--- config.mk ---
export PLATFORM = ihp-sg13g2
export DESIGN_NAME = regfile_writeback_unit_flat
export DESIGN_NICKNAME = d
export VERILOG_FILES = /design/src/rtl/regfile_writeback_unit_pkg.sv /design/src/rtl/regfile_writeback_unit_if.sv /design/src/rtl/regfile_writeback_unit_wb_fifo.sv /design/src/rtl/regfile_writeback_unit.sv /design/src/flat_wrapper.sv
export SDC_FILE = /design/constraint.sdc
export NUM_CORES = 1
export LEC_CHECK = 0
export ABC_AREA = 1
export BUFFER_PORTS_ARGS = -buffer_cell sg13g2_buf_2
export CAP_MARGIN = 20
export CORE_MARGIN = 20
export CORE_UTILIZATION = 30
export CTS_CLUSTER_SIZE = 4
export DETAILED_ROUTE_END_ITERATION = 10
export PLACE_DENSITY = 0.51
export SETUP_SLACK_MARGIN = 0.05
export SKIP_LAST_GASP = 1
export SYNTH_ARGS = -nofsm -noshare
export SYNTH_HDL_FRONTEND = slang
export SYNTH_SLANG_ARGS = --single-unit
export TNS_END_PERCENT = 30
--- constraint.sdc ---
create_clock -name clk -period 5.3 [get_ports clk]
set_input_delay 1.06 -clock clk [delete_from_list [all_inputs] [get_ports clk]]
set_output_delay 1.06 -clock clk [all_outputs]
set_load 0.02 [all_outputs]
--- src/rtl/regfile_writeback_unit_pkg.sv ---
// Shared widths, the writeback entry type and the hard-wired zero register index
// used by the register-file writeback unit and its load-path FIFO.
package regfile_writeback_unit_pkg;

    localparam int REG_AW = 5;
    localparam int XLEN   = 32;

    localparam logic [REG_AW-1:0] REG_ZERO = '0;

    // 'dest' carries the destination register index; 'reg' is a reserved word
    typedef struct packed {
        logic              valid;
        logic [REG_AW-1:0] dest;
        logic [XLEN-1:0]   data;
    } wb_entry_t;

endpackage

--- src/rtl/regfile_writeback_unit_if.sv ---
// Producer, register-file write port and forwarding signals of the writeback unit.
interface regfile_writeback_unit_if
    import regfile_writeback_unit_pkg::*;
#(
    parameter int DEPTH = 4
);
    localparam int AW = $clog2(DEPTH);

    logic              alu_valid;
    logic [REG_AW-1:0] alu_reg;
    logic [XLEN-1:0]   alu_data;
    logic              ld_valid;
    logic              ld_ready;
    logic [REG_AW-1:0] ld_reg;
    logic [XLEN-1:0]   ld_data;
    logic              RegWrite;
    logic [REG_AW-1:0] WriteReg;
    logic [XLEN-1:0]   WriteData;
    logic [REG_AW-1:0] q_reg;
    logic              q_hit;
    logic [XLEN-1:0]   q_data;
    logic [AW:0]       pending;

    modport master (
        output alu_valid, alu_reg, alu_data, ld_valid, ld_reg, ld_data, q_reg,
        input  ld_ready, RegWrite, WriteReg, WriteData, q_hit, q_data, pending
    );

    modport slave (
        input  alu_valid, alu_reg, alu_data, ld_valid, ld_reg, ld_data, q_reg,
        output ld_ready, RegWrite, WriteReg, WriteData, q_hit, q_data, pending
    );

endinterface

--- src/rtl/regfile_writeback_unit_wb_fifo.sv ---
// Load-path FIFO: per-entry kill by destination register and a combinational
// youngest-valid-match lookup for forwarding.
module wb_fifo
    import regfile_writeback_unit_pkg::*;
#(
    parameter  int DEPTH = 4,
    localparam int AW    = $clog2(DEPTH)
) (
    input  logic              clk,
    input  logic              rst,
    input  logic              i_push,
    input  logic [REG_AW-1:0] i_push_reg,
    input  logic [XLEN-1:0]   i_push_data,
    input  logic              i_pop,
    input  logic              i_kill_en,
    input  logic [REG_AW-1:0] i_kill_reg,
    input  logic [REG_AW-1:0] i_q_reg,
    output logic              o_q_hit,
    output logic [XLEN-1:0]   o_q_data,
    output wb_entry_t         o_head,
    output logic              o_full,
    output logic              o_empty,
    output logic [AW:0]       o_count
);

    wb_entry_t      r_mem [DEPTH];
    logic [AW-1:0]  r_wr_ptr;
    logic [AW-1:0]  r_rd_ptr;
    logic [AW:0]    r_count;

    always_ff @(posedge clk or posedge rst) begin
        if (rst) begin
            r_wr_ptr <= '0;
            r_rd_ptr <= '0;
            r_count  <= '0;
            for (int i = 0; i < DEPTH; i++) r_mem[i] <= '0;
        end else begin
            // Kill and push never target the same live slot: the tail slot is free.
            for (int i = 0; i < DEPTH; i++) begin
                if (i_kill_en && r_mem[i].dest == i_kill_reg) r_mem[i].valid <= 1'b0;
            end
            if (i_push) begin
                r_mem[r_wr_ptr] <= '{valid: 1'b1, dest: i_push_reg, data: i_push_data};
                r_wr_ptr        <= r_wr_ptr + 1'b1;
            end
            if (i_pop) r_rd_ptr <= r_rd_ptr + 1'b1;
            case ({i_push, i_pop})
                2'b10:   r_count <= r_count + 1'b1;
                2'b01:   r_count <= r_count - 1'b1;
                default: r_count <= r_count;
            endcase
        end
    end

    // Walk head to tail so the last match found is the youngest.
    always_comb begin
        o_q_hit  = 1'b0;
        o_q_data = '0;
        for (int i = 0; i < DEPTH; i++) begin
            if ((AW+1)'(i) < r_count && r_mem[r_rd_ptr + AW'(i)].valid &&
                r_mem[r_rd_ptr + AW'(i)].dest == i_q_reg) begin
                o_q_hit  = 1'b1;
                o_q_data = r_mem[r_rd_ptr + AW'(i)].data;
            end
        end
    end

    assign o_head  = r_mem[r_rd_ptr];
    assign o_full  = (r_count == (AW+1)'(DEPTH));
    assign o_empty = (r_count == '0);
    assign o_count = r_count;

endmodule

--- src/rtl/regfile_writeback_unit.sv ---
// Owns the register-file write port: ALU results take priority, queued load results
// drain when the ALU is idle, and pending values are forwarded on request.
module regfile_writeback_unit
    import regfile_writeback_unit_pkg::*;
#(
    parameter  int DEPTH = 4,
    localparam int AW    = $clog2(DEPTH)
) (
    input  logic                     clk,
    input  logic                     rst,
    regfile_writeback_unit_if.slave  bus
);

    logic              r_reg_write;
    logic [REG_AW-1:0] r_write_reg;
    logic [XLEN-1:0]   r_write_data;

    logic              w_alu_acc;
    logic              w_ld_fire;
    logic              w_push;
    logic              w_pop;
    logic              w_full;
    logic              w_empty;
    logic              w_fifo_hit;
    logic [XLEN-1:0]   w_fifo_data;
    logic              w_stage_hit;
    logic              w_q_nz;
    wb_entry_t         w_head;
    logic [AW:0]       w_count;

    assign w_alu_acc = bus.alu_valid && (bus.alu_reg != REG_ZERO);
    assign w_ld_fire = bus.ld_valid && !w_full;
    // A load to $0, or one overtaken by a same-cycle ALU write, completes but is dropped.
    assign w_push    = w_ld_fire && (bus.ld_reg != REG_ZERO) &&
                       !(w_alu_acc && bus.ld_reg == bus.alu_reg);
    assign w_pop     = !w_alu_acc && !w_empty;

    wb_fifo #(.DEPTH(DEPTH)) u_fifo (
        .clk         (clk),
        .rst         (rst),
        .i_push      (w_push),
        .i_push_reg  (bus.ld_reg),
        .i_push_data (bus.ld_data),
        .i_pop       (w_pop),
        .i_kill_en   (w_alu_acc),
        .i_kill_reg  (bus.alu_reg),
        .i_q_reg     (bus.q_reg),
        .o_q_hit     (w_fifo_hit),
        .o_q_data    (w_fifo_data),
        .o_head      (w_head),
        .o_full      (w_full),
        .o_empty     (w_empty),
        .o_count     (w_count)
    );

    always_ff @(posedge clk or posedge rst) begin
        if (rst) begin
            r_reg_write  <= 1'b0;
            r_write_reg  <= '0;
            r_write_data <= '0;
        end else if (w_alu_acc) begin
            r_reg_write  <= 1'b1;
            r_write_reg  <= bus.alu_reg;
            r_write_data <= bus.alu_data;
        end else if (w_pop) begin
            r_reg_write  <= w_head.valid;
            r_write_reg  <= w_head.dest;
            r_write_data <= w_head.data;
        end else begin
            r_reg_write  <= 1'b0;
        end
    end

    // Queued entries are always younger than the output stage, so the FIFO wins.
    assign w_q_nz      = (bus.q_reg != REG_ZERO);
    assign w_stage_hit = r_reg_write && (r_write_reg == bus.q_reg);

    assign bus.q_hit   = w_q_nz && (w_fifo_hit || w_stage_hit);
    assign bus.q_data  = !w_q_nz    ? '0 :
                         w_fifo_hit  ? w_fifo_data :
                         w_stage_hit ? r_write_data : '0;

    assign bus.ld_ready  = !w_full;
    assign bus.pending   = w_count;
    assign bus.RegWrite  = r_reg_write;
    assign bus.WriteReg  = r_write_reg;
    assign bus.WriteData = r_write_data;

endmodule
--- src/flat_wrapper.sv ---
// flat-port wrapper written by rule: the top's interface ports become plain ports
module regfile_writeback_unit_flat import regfile_writeback_unit_pkg::*;
#(
    parameter  int DEPTH = 4,
    localparam int AW    = $clog2(DEPTH)
)
  (clk, rst, bus_alu_valid, bus_alu_reg, bus_alu_data, bus_ld_valid, bus_ld_reg, bus_ld_data, bus_q_reg, bus_ld_ready, bus_RegWrite, bus_WriteReg, bus_WriteData, bus_q_hit, bus_q_data, bus_pending);
  regfile_writeback_unit_if #(.DEPTH(DEPTH)) bus_i ();
  input  logic clk;
  input  logic rst;
  input wire logic [$bits(bus_i.alu_valid)-1:0] bus_alu_valid;
  input wire logic [$bits(bus_i.alu_reg)-1:0] bus_alu_reg;
  input wire logic [$bits(bus_i.alu_data)-1:0] bus_alu_data;
  input wire logic [$bits(bus_i.ld_valid)-1:0] bus_ld_valid;
  input wire logic [$bits(bus_i.ld_reg)-1:0] bus_ld_reg;
  input wire logic [$bits(bus_i.ld_data)-1:0] bus_ld_data;
  input wire logic [$bits(bus_i.q_reg)-1:0] bus_q_reg;
  output wire logic [$bits(bus_i.ld_ready)-1:0] bus_ld_ready;
  output wire logic [$bits(bus_i.RegWrite)-1:0] bus_RegWrite;
  output wire logic [$bits(bus_i.WriteReg)-1:0] bus_WriteReg;
  output wire logic [$bits(bus_i.WriteData)-1:0] bus_WriteData;
  output wire logic [$bits(bus_i.q_hit)-1:0] bus_q_hit;
  output wire logic [$bits(bus_i.q_data)-1:0] bus_q_data;
  output wire logic [$bits(bus_i.pending)-1:0] bus_pending;
  assign bus_i.alu_valid = bus_alu_valid;
  assign bus_i.alu_reg = bus_alu_reg;
  assign bus_i.alu_data = bus_alu_data;
  assign bus_i.ld_valid = bus_ld_valid;
  assign bus_i.ld_reg = bus_ld_reg;
  assign bus_i.ld_data = bus_ld_data;
  assign bus_i.q_reg = bus_q_reg;
  assign bus_ld_ready = bus_i.ld_ready;
  assign bus_RegWrite = bus_i.RegWrite;
  assign bus_WriteReg = bus_i.WriteReg;
  assign bus_WriteData = bus_i.WriteData;
  assign bus_q_hit = bus_i.q_hit;
  assign bus_q_data = bus_i.q_data;
  assign bus_pending = bus_i.pending;
  regfile_writeback_unit #(.DEPTH(DEPTH)) u_core (.clk(clk), .rst(rst), .bus(bus_i));
endmodule
# Yosys cells after proc, flatten, opt, wreduce, memory -nomap -nowiden
# Cells that the tools add are included.
# W data, S select, Z words.
# classes
add_sub_neg,6
order_cmp,10
eq_ne,13
n_mux,38
bitwise,5
n_reduce_logical,32
# op_table
op,n
$mux W38,9
$bmux W38 S2,4
$mux W32,9
$bwmux W152,1
$mux W152,1
$demux W38 S2,1
$eq A5 B5 Y1,10
$logic_and A1 B1 Y1,21
$ge A3 B3 Y1 const B,5
$not A2 Y3,5
$reduce_bool A5 Y1,3
$mux W1,10
$mux W5,2
$lt A1 B3 Y1 const A,2
$lt A2 B3 Y1 const A,2
$pmux W3 S2,1
$add A2 B1 Y2 const B,2
$add A2 B2 Y2 const B,2
$logic_not A1 Y1,4
$reduce_bool A2 Y1,2
$add A3 B1 Y3 const B,1
$eq A3 B3 Y1 const B,1
$logic_not A3 Y1,1
$lt A3 B1 Y1 const B,1
4 further kinds,4
# totals
ff_bits,197
in_bits,83
out_inout_bits,75

# Longest topological paths before layout
# Gate-level depths: netlist of run 1.
# logic_depth
word_depth,12
depth_mapped,19
depth_no_buf,14

# Modules after synthesis
# A second synthesis of run 1 with hierarchy kept.
# unflattened
cells_unflattened,2123
hier_area_um2,26134.5
# modules_own_cells
module,instances,cells_each,area_per_inst_um2,seq_area_each_um2
wb_fifo,1,1733,20958.0,7789.2
regfile_writeback_unit,1,390,5176.5,1861.6

# Worst setup path before layout of run 1
# OpenSTA, ideal clock, no wires.
# synth_timing
kind,input-to-output
startpoint,input port bus_q_reg[0]
endpoint,output port bus_q_data[22]
arrival_ns,2.048
required_ns,4.240
slack_ns,2.192
cell_stages,11
cell_sequence,buf_1 -> inv_1 -> o21ai_1 -> nor3_1 -> nand4_1 -> inv_2 -> buf_2 -> nand2_1 -> nor3_2 -> nor2b_2 -> a21oi_2
# synth_between
elab_chain_len,8
# synth_lines
element,line,text
start: declaration,flat_wrapper.sv:17,input wire logic [$bits(bus_i.q_reg)-1:0] bus_q_reg;
$eq A5 B5 Y1,regfile_writeback_unit_wb_fifo.sv:61,r_mem[r_rd_ptr + AW'(i)].dest == i_q_reg) begin
$logic_and A1 B1 Y1,regfile_writeback_unit_wb_fifo.sv:60,if ((AW+1)'(i) < r_count && r_mem[r_rd_ptr + AW'(i)].valid &&
$mux W32 or $mux W1 (tied branches) (4 in a row),regfile_writeback_unit_wb_fifo.sv:60,
$mux W32,regfile_writeback_unit.sv:80,w_fifo_hit ? w_fifo_data :
$mux W32 *,regfile_writeback_unit.sv:79,assign bus.q_data = !w_q_nz ? '0 :
end: declaration,flat_wrapper.sv:23,output wire logic [$bits(bus_i.q_data)-1:0] bus_q_data;
# Mark *: on every way between the ends. The rest lies on a longest branch, timed or not.

# Final worst setup path of run 1
# layout_timing
startpoint,register u_core.u_fifo.r_rd_ptr[1]
endpoint,output port bus_q_data[18]
# layout_between
elab_chain_len,12
# layout_lines
element,line,text
start: declaration,regfile_writeback_unit_wb_fifo.sv:28,logic [AW-1:0] r_rd_ptr;
start signal: assignment,regfile_writeback_unit_wb_fifo.sv:46,if (i_pop) r_rd_ptr <= r_rd_ptr + 1'b1;
$add A2 B1 Y2 or $not A2 Y3 (tied branches),"regfile_writeback_unit_wb_fifo.sv:60, regfile_writeback_unit_wb_fifo.sv:61, regfile_writeback_unit_wb_fifo.sv:63",
$not A2 Y3 (not written as such) or $bmux W38 S2 (tied branches),"regfile_writeback_unit_wb_fifo.sv:60, regfile_writeback_unit_wb_fifo.sv:61, regfile_writeback_unit_wb_fifo.sv:63",
$bmux W38 S2 or $mux W38 (tied branches),"regfile_writeback_unit_wb_fifo.sv:60, regfile_writeback_unit_wb_fifo.sv:61, regfile_writeback_unit_wb_fifo.sv:63",
$mux W38 (not written as such),regfile_writeback_unit_wb_fifo.sv:63,o_q_data = r_mem[r_rd_ptr + AW'(i)].data;
$mux W38 (not written as such) (tied with other cells),regfile_writeback_unit_wb_fifo.sv:63,
$eq A5 B5 Y1 or $logic_and A1 B1 Y1 (tied branches),"regfile_writeback_unit_wb_fifo.sv:61, regfile_writeback_unit_wb_fifo.sv:60",
$logic_and A1 B1 Y1 (tied with other cells),regfile_writeback_unit_wb_fifo.sv:60,
$mux W32 or $mux W1 (tied branches) (3 in a row),regfile_writeback_unit_wb_fifo.sv:60,
$mux W32 *,regfile_writeback_unit.sv:80,
$mux W32 *,regfile_writeback_unit.sv:79,
# Mark *: on every way between the ends. The rest lies on a longest branch, timed or not. The select of a mux whose other input is x is not followed.

==> results of run 1 <==
## cell usage in the layout, fill, tap and decap left out, types with 32 or more instances in the layout
cell type,netlist,final
nand2_1,541,541
o21ai_1,242,242
buf_1,65,226
dfrbpq_1,197,197
buf_2,40,164
nor2_1,157,157
a21oi_1,144,144
nand3_1,114,114
inv_1,90,95
nand2b_1,75,75
nand2_2,64,64
buf_16,13,49
nor3_1,42,42
nor2b_1,40,40
nor3_2,32,32
mux2_1,32,32
## final cells by class
type | count | area share
Inverter | 97 | 0.0186
Timing Repair Buffer | 391 | 0.105
Sequential cell | 197 | 0.321
Multi-Input combinational cell | 1605 | 0.481
Clock inverter | 5 | 0.000904
Clock buffer | 49 | 0.0738
## Yosys cell counts (all sizes together)
master | number | area (um2)
nand2 | 605 | 4620
o21ai | 242 | 2200
dfrbpq | 197 | 9650
buf | 185 | 2750
a21oi | 175 | 1760
nor2 | 164 | 1220
nand3 | 114 | 1030
inv | 97 | 559
nand2b | 75 | 680
nor3 | 74 | 904
nor2b | 70 | 744
mux2 | 32 | 581
xnor2 | 22 | 319
xor2 | 18 | 261
nand4 | 6 | 65.3
a21o | 3 | 38.1
nor4 | 3 | 43.5
a221oi | 1 | 14.5
a22oi | 1 | 10.8
## through the flow
| step | std cells | cell area, um2 | utilization | hold slack, ps | total power [uW] |
|---|---|---|---|---|---|
| global route | 2344 | 30100 | 0.334 | 318 | 10000 |
| floorplan | 2084 | 27400 | - | 276 | 6600 |
| finish | 2344 | 30100 | 0.334 | 296 | 9360 |
| CTS | 2344 | 30100 | 0.334 | 299 | 9410 |
| global placement | 2290 | 27800 | 0.309 | 289 | 7410 |
| detailed placement | 2290 | 27800 | 0.309 | 292 | 7460 |
## critical path, stage by stage, from the launching register on
cell	delay, ps
dfrbpq_1	260
buf_1	200
xnor2_1	340
buf_2	200
buf_1	170
nand2_1	100
nand2_2	50
xnor2_1	90
nand2_2	180
inv_4	40
nand2_2	130
nand2_2	170
buf_1	280
buf_1	320
nor3_2	90
nor2b_2	60
a21oi_2	70
buf_2	110
## kinds of logic after synthesis
| group | count (synthesis) | synth area share |
|---|---|---|
| XOR/XNOR | 40 | 0.0212 |
| multiplexers | 32 | 0.0212 |
| buffers and inverters | 282 | 0.121 |
| AO/OA/AOI/OAI | 422 | 0.146 |
| flip-flops | 197 | 0.352 |
| AND/OR/NAND/NOR | 1111 | 0.339 |
## power breakdown
group / switching, uW / total (uW) / internal (uW)
combinational: 2640 / 4120 / 1480
sequential: 358 / 3330 / 2970
clock: 567 / 1910 / 1340
total: 3560 / 9360 / 5790
## final timing paths
path                                                start                        to  slack [ps]  cells past startpoint
worst max register to register   u_core.u_fifo.o_count[0]   u_core.u_fifo.r_mem[90]        2700                     11
worst min-delay path              u_core.u_fifo.r_mem[42]   u_core.u_fifo.r_mem[42]         300                      2
worst max-delay path            u_core.u_fifo.r_rd_ptr[1]            bus_q_data[18]        1050                     17
worst min register to register    u_core.u_fifo.r_mem[42]   u_core.u_fifo.r_mem[42]         300                      2
min in group asynchronous                             rst  u_core.u_fifo.r_mem[122]        1120                      2
max in group asynchronous                             rst   u_core.u_fifo.r_mem[17]        2900                      7
## routing by layer
| layer | GRT usage | up-vias |
|---|---|---|
| Metal1 | - | 7397 |
| Metal5 | 0 | - |
| Metal2 | 0.183 | 6622 |
| Metal3 | 0.132 | 278 |
| Metal4 | 0.00101 | 8 |
## flip-flops by register name, summed over array words and instances (netlist names)
name                    flops
u_core.u_fifo.r_mem       152
u_core.u_fifo.r_rd_ptr      2
u_core.bus.WriteReg         5
u_core.bus.RegWrite         1
u_core.u_fifo.o_count       3
u_core.u_fifo.r_wr_ptr      2
u_core.bus.WriteData       32
==> metrics.csv, run 1 <==
stage;metric;value;unit
outcome;status;complete, but fails checks;
outcome;failing checks;max-fanout violations;
placement;Port-buffer cells;157;
sta;worst setup margin;1050;ps
cts;Longest Clk Path Bufs;3;
floorplanning;Core Box Area;90200;um2
logic_synthesis;yosys warns;1;
cts;Num Clock Sinks;197;
floorplanning;Initial Utilization;0.304;
final_layout;nets;2424;
routing;vias per std cell;6.10;
cts;post-CTS resize count;0;
sta;final max-slew violation count;0;
final_layout;FF+latch area;9650;um2
routing;Top Metal Used;Metal5;
cts;total setup buffers inserted after CTS;0;
worst_setup_path;Crit path required time;4240;ps
power;leak pwr;3.88;uW
floorplanning;die area;117000;um2
worst_setup_path;CP Launch Type;flop;
worst_setup_path;critical path class;reg -> out;
final_layout;fill count;6161;
global_route;first-pass GRT wire length;105000;um
sta;RSZ-0062 raised after global routing;false;
routing;drt drc;0;
routing;Metal3 wire len;32500;um
cts;root buf cell;buf_16;
placement;dpl hpwl;56900;um
worst_setup_path;Data arrival, critical path;3190;ps
routing;Metal4 WL;1790;um
sta;final worst path period share;0.801;
floorplanning;die height;342;um
worst_setup_path;worst-path maximum fanout;8;
global_route;Remaining Overflow, GRT;0;
logic_synthesis;Syn Std Cell Area;27400;um2
cts;H-tree depth;5;
final_layout;area of the multi-input gates;14500;um2
job;maxcap violations;0;
routing;DR vias;14300;
sta;Setup Total Neg Slack;0;ps
logic_synthesis;Distinct cells, synth;32;
global_route;largest net degree at the start of global routing;17;
cts;CTS Buf Count;49;
final_layout;area grow syn2layout;9.66;%
worst_hold_path;HP Class;reg -> reg;
sta;fmax;0.236;GHz
sta;Worst-Margin Slew;847;ps
cts;CTS Hold Bufs;0;
routing;DRT Metal2 WL;35100;um
sta;Post-Route Skew;18.9;ps
floorplanning;Tapcells;0;
sta;final setup vio count;0;
cts;clock-pin transition on the worst setup and hold timing paths;20;ps
power;Power Density;311;nW/um2
sta;Fin. Hold Viols;0;
routing;Final ANT Viol Nets;0;
logic_synthesis;Yosys reg bits;197;
floorplanning;Die X;342;um
routing;initial DRC count;696;
sta;slew margin rel.;0.662;
worst_setup_path;CP Capture Type;primary output;
global_route;total track usage;0.0777;
floorplanning;# rows;79;
sta;Final min period;4250;ps
placement;worst slack at placement;1280;ps
routing;DRT Wirelength;69400;um
global_route;vias in the first global route;14600;
cts;CTS tree;done;
logic_synthesis;sequential fraction of the synthesis area;0.352;
placement;routability cong.;0.521;
logic_synthesis;Syn Inst Count;2084;
global_route;initial antenna violation count;0;
sta;max-fanout violation count;1;
floorplanning;IO Pins;158;
cts;worst-skew pair later-pin latency;320;ps
logic_synthesis;Synthesized Nets;2167;
final_layout;ANT cells;0;
power;Worst VDD drop;7.41;mV
routing;drt first pass iters;5;
logic_synthesis;Synth Area per Inst;13.2;um2
routing;drt wl/cell;29.6;um
final_layout;share of layout cells above drive strength 1;0.165;
(Power assumes the default switching activity.)
==> run 2, diff against run 1 <==
--- a/config.mk
+++ b/config.mk
@@ -12,7 +12,7 @@
 export CORE_UTILIZATION = 30
 export CTS_CLUSTER_SIZE = 4
 export DETAILED_ROUTE_END_ITERATION = 10
-export PLACE_DENSITY = 0.51
+export PLACE_DENSITY = 0.52
 export SETUP_SLACK_MARGIN = 0.05
 export SKIP_LAST_GASP = 1
 export SYNTH_ARGS = -nofsm -noshare
==> constraint.sdc (replaced) <==
create_clock -name clk -period 3.45 [get_ports clk]
set_input_delay 0.69 -clock clk [delete_from_list [all_inputs] [get_ports clk]]
set_output_delay 0.69 -clock clk [all_outputs]
set_load 0.02 [all_outputs]
==> metrics.csv, run 2 (synthesis results as in run 1) <==
stage;metric;value;unit
placement;Post-DP Area;28100;um2
sta;Setup Total Neg Slack;0;ps
final_layout;Largest Register;u_core.u_fifo.r_mem;
final_layout;Largest register FFs;152;
routing;initial DRC count;705;
sta;max-fanout violation count;1;
worst_hold_path;Min-Delay Startpoint;u_core.u_fifo.r_mem[60];
cts;clock-pin transition on the worst setup and hold timing paths;20;ps
sta;worst setup margin;267;ps
power;leak pwr;3.88;uW
floorplanning;Die X;342;um
worst_setup_path;FF-to-FF setup slack;1410;ps
routing;DRT Wirelength;70300;um
worst_setup_path;worst reg2reg path depth;12;
final_layout;fill count;6066;
cts;CTS Hold Bufs;0;
sta;slew margin rel.;0.841;
sta;Post-Route Skew;10.5;ps
worst_setup_path;FF-to-FF Start;u_core.u_fifo.r_rd_ptr[1];
placement;worst slack at placement;306;ps
floorplanning;die height;342;um
sta;fmax;0.314;GHz
global_route;largest net degree at the start of global routing;17;
worst_setup_path;start point of the critical path;u_core.u_fifo.r_rd_ptr[1];
global_route;total track usage;0.0778;
routing;DR vias;14400;
job;maxcap violations;0;
routing;Metal3 wire len;33100;um
power;Worst VDD drop;11.8;mV
worst_setup_path;worst-path maximum fanout;8;
worst_setup_path;CP Capture Type;primary output;
placement;Port-buffer cells;157;
final_layout;leading cell type in the layout, fill and taps excluded;nand2_1;
worst_setup_path;CP Launch Type;flop;
final_layout;ANT cells;0;
floorplanning;die area;117000;um2
routing;vias per std cell;6.05;
final_layout;area grow syn2layout;11.3;%
placement;dpl hpwl;57600;um
sta;Final min period;3180;ps
floorplanning;# rows;79;
floorplanning;Initial Utilization;0.304;
worst_setup_path;critical path class;reg -> out;
routing;drt wl/cell;29.6;um
worst_hold_path;HP Class;reg -> reg;
power;Power Density;476;nW/um2
sta;RSZ-0062 raised after global routing;false;
cts;Num Clock Sinks;197;
sta;Worst-Margin Slew;398;ps
global_route;initial antenna violation count;0;
routing;Metal4 WL;1500;um
worst_setup_path;RR Endpoint;u_core.bus.WriteData[13];
global_route;vias in the first global route;14600;
worst_setup_path;Crit path required time;2760;ps
sta;final worst path period share;0.923;
outcome;failing checks;max-fanout violations;
cts;CTS tree;done;
placement;routability cong.;0.517;
floorplanning;Core Box Area;90200;um2
final_layout;Final Non-Filler Cells;2376;
routing;drt first pass iters;4;
cts;worst-skew pair later-pin latency;310;ps
sta;Fin. Hold Viols;0;
sta;final max-slew violation count;0;
sta;final setup vio count;0;
final_layout;final instance area;30600;um2
floorplanning;Tapcells;0;
global_route;Remaining Overflow, GRT;0;
worst_hold_path;Hold Path End;u_core.u_fifo.r_mem[60];
final_layout;commonest cells after routing, fill and taps aside;541 x nand2_1, 242 x o21ai_1, 217 x buf_1;
routing;DRT Metal2 WL;35500;um
cts;CTS Buf Count;49;
routing;drt drc;0;
floorplanning;IO Pins;158;
final_layout;nets;2456;
worst_setup_path;Data arrival, critical path;2490;ps
final_layout;share of layout cells above drive strength 1;0.181;
worst_hold_path;Hold Crit Depth;2;
placement;placed cell count;2310;
cts;H-tree depth;5;
outcome;status;complete, but fails checks;
global_route;first-pass GRT wire length;104000;um
cts;root buf cell;buf_16;
cts;Longest Clk Path Bufs;3;
routing;Final ANT Viol Nets;0;
run 2: per-layer routing:
| metal | global-route usage | share of wire |
|---|---|---|
| Metal2 | 0.179 | 0.50 |
| Metal3 | 0.135 | 0.47 |
| Metal4 | 0.000579 | 0.021 |
| Metal5 | 0.000843 | 0.0029 |
run 2: worst max-delay path by stage:
stage | depth (start not counted) | to | slack, ps
after global placement | 12 | bus_q_data[0] | 370
final | 15 | bus_q_data[13] | 270
after floorplan | 1 | u_core.bus.RegWrite | 860
after CTS | 16 | bus_q_data[18] | 60
after global routing | 15 | bus_q_data[13] | 60
after detailed placement | 12 | bus_q_data[0] | 310
run 2: cell type report:
type                    instances  area (um2)  area share
clock inverters                 5        27.2    0.000891
multi-input cells            1605       14500       0.474
flip-flops and latches        197        9650       0.316
repair buffers                423        3600       0.118
clock buffers                  49        2220      0.0728
inverters                      97         561      0.0184
run 2: power breakdown:
group          internal, uW  switching [uW]
clock network          2060             849
logic                  2390            4080
registers              4570             574
total                  9030            5500
run 2: timing repair:
item	in CTS	in global routing
gates resized for setup	0	9
setup buffers	2	10
endpoints found under the setup margin	8	32
pin swaps	3	1
run 2: stage by stage:
stage,hold WS [ps],power [uW],utilization
final,297,14500,0.339
after global routing,313,15500,0.339
after CTS,300,14500,0.337
after detailed placement,292,11500,0.312
after global placement,289,11500,0.312
after floorplan,276,10100,-
run 2: worst max-delay path, cell delays in order (launching register included):
cell,delay (ps)
dfrbpq_1,270
buf_2,180
inv_2,90
buf_1,180
buf_2,180
buf_1,160
buf_1,180
buf_1,180
buf_1,170
nand2b_1,80
o21ai_1,80
nand3_1,110
nand2_1,70
nand2_2,50
a21oi_2,70
buf_2,120
==> run 3, diff against run 2 <==
--- a/config.mk
+++ b/config.mk
@@ -10,6 +10,7 @@
 export CAP_MARGIN = 20
 export CORE_MARGIN = 20
 export CORE_UTILIZATION = 30
+export CTS_BUF_LIST = sg13g2_buf_8
 export CTS_CLUSTER_SIZE = 4
 export DETAILED_ROUTE_END_ITERATION = 10
 export PLACE_DENSITY = 0.52
==> metrics.csv, run 3 (synthesis results as in run 1) <==
stage;metric;value;unit
cts;Longest Clk Path Bufs;3;
final_layout;fill count;6159;
cts;Num Clock Sinks;197;
sta;RSZ-0062 raised after global routing;false;
placement;Port-buffer cells;157;
sta;final setup vio count;0;
placement;dpl hpwl;57600;um
final_layout;ANT cells;0;
power;Power Density;453;nW/um2
power;leak pwr;3.91;uW
job;maxcap violations;0;
global_route;vias in the first global route;14600;
routing;vias per std cell;6.01;
sta;fmax;0.317;GHz
routing;drt drc;0;
worst_setup_path;Data arrival, critical path;2460;ps
routing;drt first pass iters;4;
final_layout;leading cell type in the layout, fill and taps excluded;nand2_1;
worst_hold_path;HP Class;reg -> reg;
floorplanning;Initial Utilization;0.304;
sta;max-fanout violation count;1;
floorplanning;Die X;342;um
placement;routability cong.;0.517;
worst_hold_path;Hold Path End;u_core.u_fifo.r_mem[60];
final_layout;commonest cells after routing, fill and taps aside;541 x nand2_1, 242 x o21ai_1, 217 x buf_1;
outcome;failing checks;max-fanout violations;
worst_setup_path;worst reg2reg path depth;12;
sta;Hold Slack;298;ps
routing;drt wl/cell;29.5;um
final_layout;Largest Register;u_core.u_fifo.r_mem;
cts;CTS Buf Count;49;
sta;worst setup margin;298;ps
sta;Setup Total Neg Slack;0;ps
cts;H-tree depth;5;
worst_setup_path;CP Launch Type;flop;
floorplanning;IO Pins;158;
sta;Final min period;3150;ps
worst_setup_path;critical path class;reg -> out;
floorplanning;die area;117000;um2
cts;root buf cell;buf_8;
power;total power;13400;uW
sta;Post-Route Skew;9.45;ps
global_route;first-pass GRT wire length;104000;um
floorplanning;Tapcells;0;
floorplanning;Core Box Area;90200;um2
sta;final worst path period share;0.914;
global_route;total track usage;0.0779;
sta;final max-slew violation count;0;
final_layout;nets;2457;
global_route;largest net degree at the start of global routing;17;
power;Worst VDD drop;12.0;mV
floorplanning;# rows;79;
worst_hold_path;Hold Crit Depth;2;
routing;initial DRC count;689;
final_layout;share of layout cells above drive strength 1;0.181;
sta;slew margin rel.;0.845;
final_layout;area grow syn2layout;7.46;%
worst_setup_path;FF-to-FF Start;u_core.u_fifo.o_count[0];
global_route;initial antenna violation count;0;
floorplanning;die height;342;um
worst_setup_path;RR Endpoint;u_core.u_fifo.r_mem[95];
worst_hold_path;Min-Delay Startpoint;u_core.u_fifo.r_mem[60];
cts;clock-pin transition on the worst setup and hold timing paths;30;ps
worst_setup_path;Crit path required time;2760;ps
routing;Final ANT Viol Nets;0;
sta;Fin. Hold Viols;0;
placement;worst slack at placement;306;ps
worst_setup_path;FF-to-FF setup slack;1420;ps
cts;CTS Hold Bufs;0;
routing;DRT Wirelength;70100;um
final_layout;Largest register FFs;152;
cts;worst-skew pair later-pin latency;340;ps
worst_setup_path;CP Capture Type;primary output;
outcome;status;complete, but fails checks;
global_route;Remaining Overflow, GRT;0;
sta;Worst-Margin Slew;388;ps
routing;DR vias;14300;
cts;CTS tree;done;
worst_setup_path;worst-path maximum fanout;8;
## run 3: cell types whose count changed in the layout (fill, tap and decap cells not counted), sizes merged
cell,previous run,this run
buf,472,473
## run 3: worst max-delay path by stage
| stage | slack, ps | depth (start not counted) | endpoint | startpoint |
|---|---|---|---|---|
| finish | 300 | 18 | bus_q_data[7] | u_core.u_fifo.r_rd_ptr[0] |
| global route | 60 | 17 | bus_q_data[15] | u_core.u_fifo.r_rd_ptr[0] |
| CTS | 60 | 17 | bus_q_data[18] | u_core.u_fifo.r_rd_ptr[0] |
| detailed placement | 310 | 12 | bus_q_data[0] | bus_q_reg[0] |
| global placement | 370 | 12 | bus_q_data[0] | bus_q_reg[0] |
| floorplan | 860 | 1 | u_core.bus.RegWrite | rst |
## run 3: final cells by class
| type | count | area, um2 | share of cell area |
|---|---|---|---|
| Multi-Input combinational cell | 1605 | 14500 | 0.491 |
| Inverter | 97 | 561 | 0.0190 |
| Clock buffer | 49 | 1160 | 0.0392 |
| Timing Repair Buffer | 424 | 3610 | 0.122 |
| Sequential cell | 197 | 9650 | 0.327 |
| Clock inverter | 5 | 27.2 | 0.000923 |
## run 3: per-layer routing
metal	GRT usage	wire (um)
Metal3	0.135	33000
Metal2	0.180	35800
Metal5	0.000843	203
Metal4	0.0000724	1170
## run 3: critical path, stage by stage, from the launching register on
cell	delay [ps]
dfrbpq_2	260
buf_1	180
buf_2	170
nand2_1	70
o21ai_1	70
nand2_2	90
nand2_1	40
nand2_1	50
nand2_1	60
nand2_1	70
nor2_2	60
nand2_2	90
inv_2	140
buf_2	160
buf_1	170
nand2_1	120
nor2b_2	120
a21oi_2	70
buf_2	120
## run 3: stage by stage
step,cell area [um2],cells,utilization
6_report,29500,2377,0.327
5_1_grt,29500,2377,0.327
4_1_cts,29400,2370,0.326
3_5_place_dp,28100,2310,0.312
3_3_place_gp,28100,2310,0.312
2_1_floorplan,27400,2084,-
## run 3: repair_timing
item | in CTS | in global routing
gates resized for setup | 0 | 10
setup endpoints to repair | 18 | 33
pin swaps | 3 | 1
setup buffers | 6 | 7
## run 3: power breakdown
part,internal (uW),switching [uW]
Sequential,4570,576
Clock,1050,672
Combinational,2400,4090
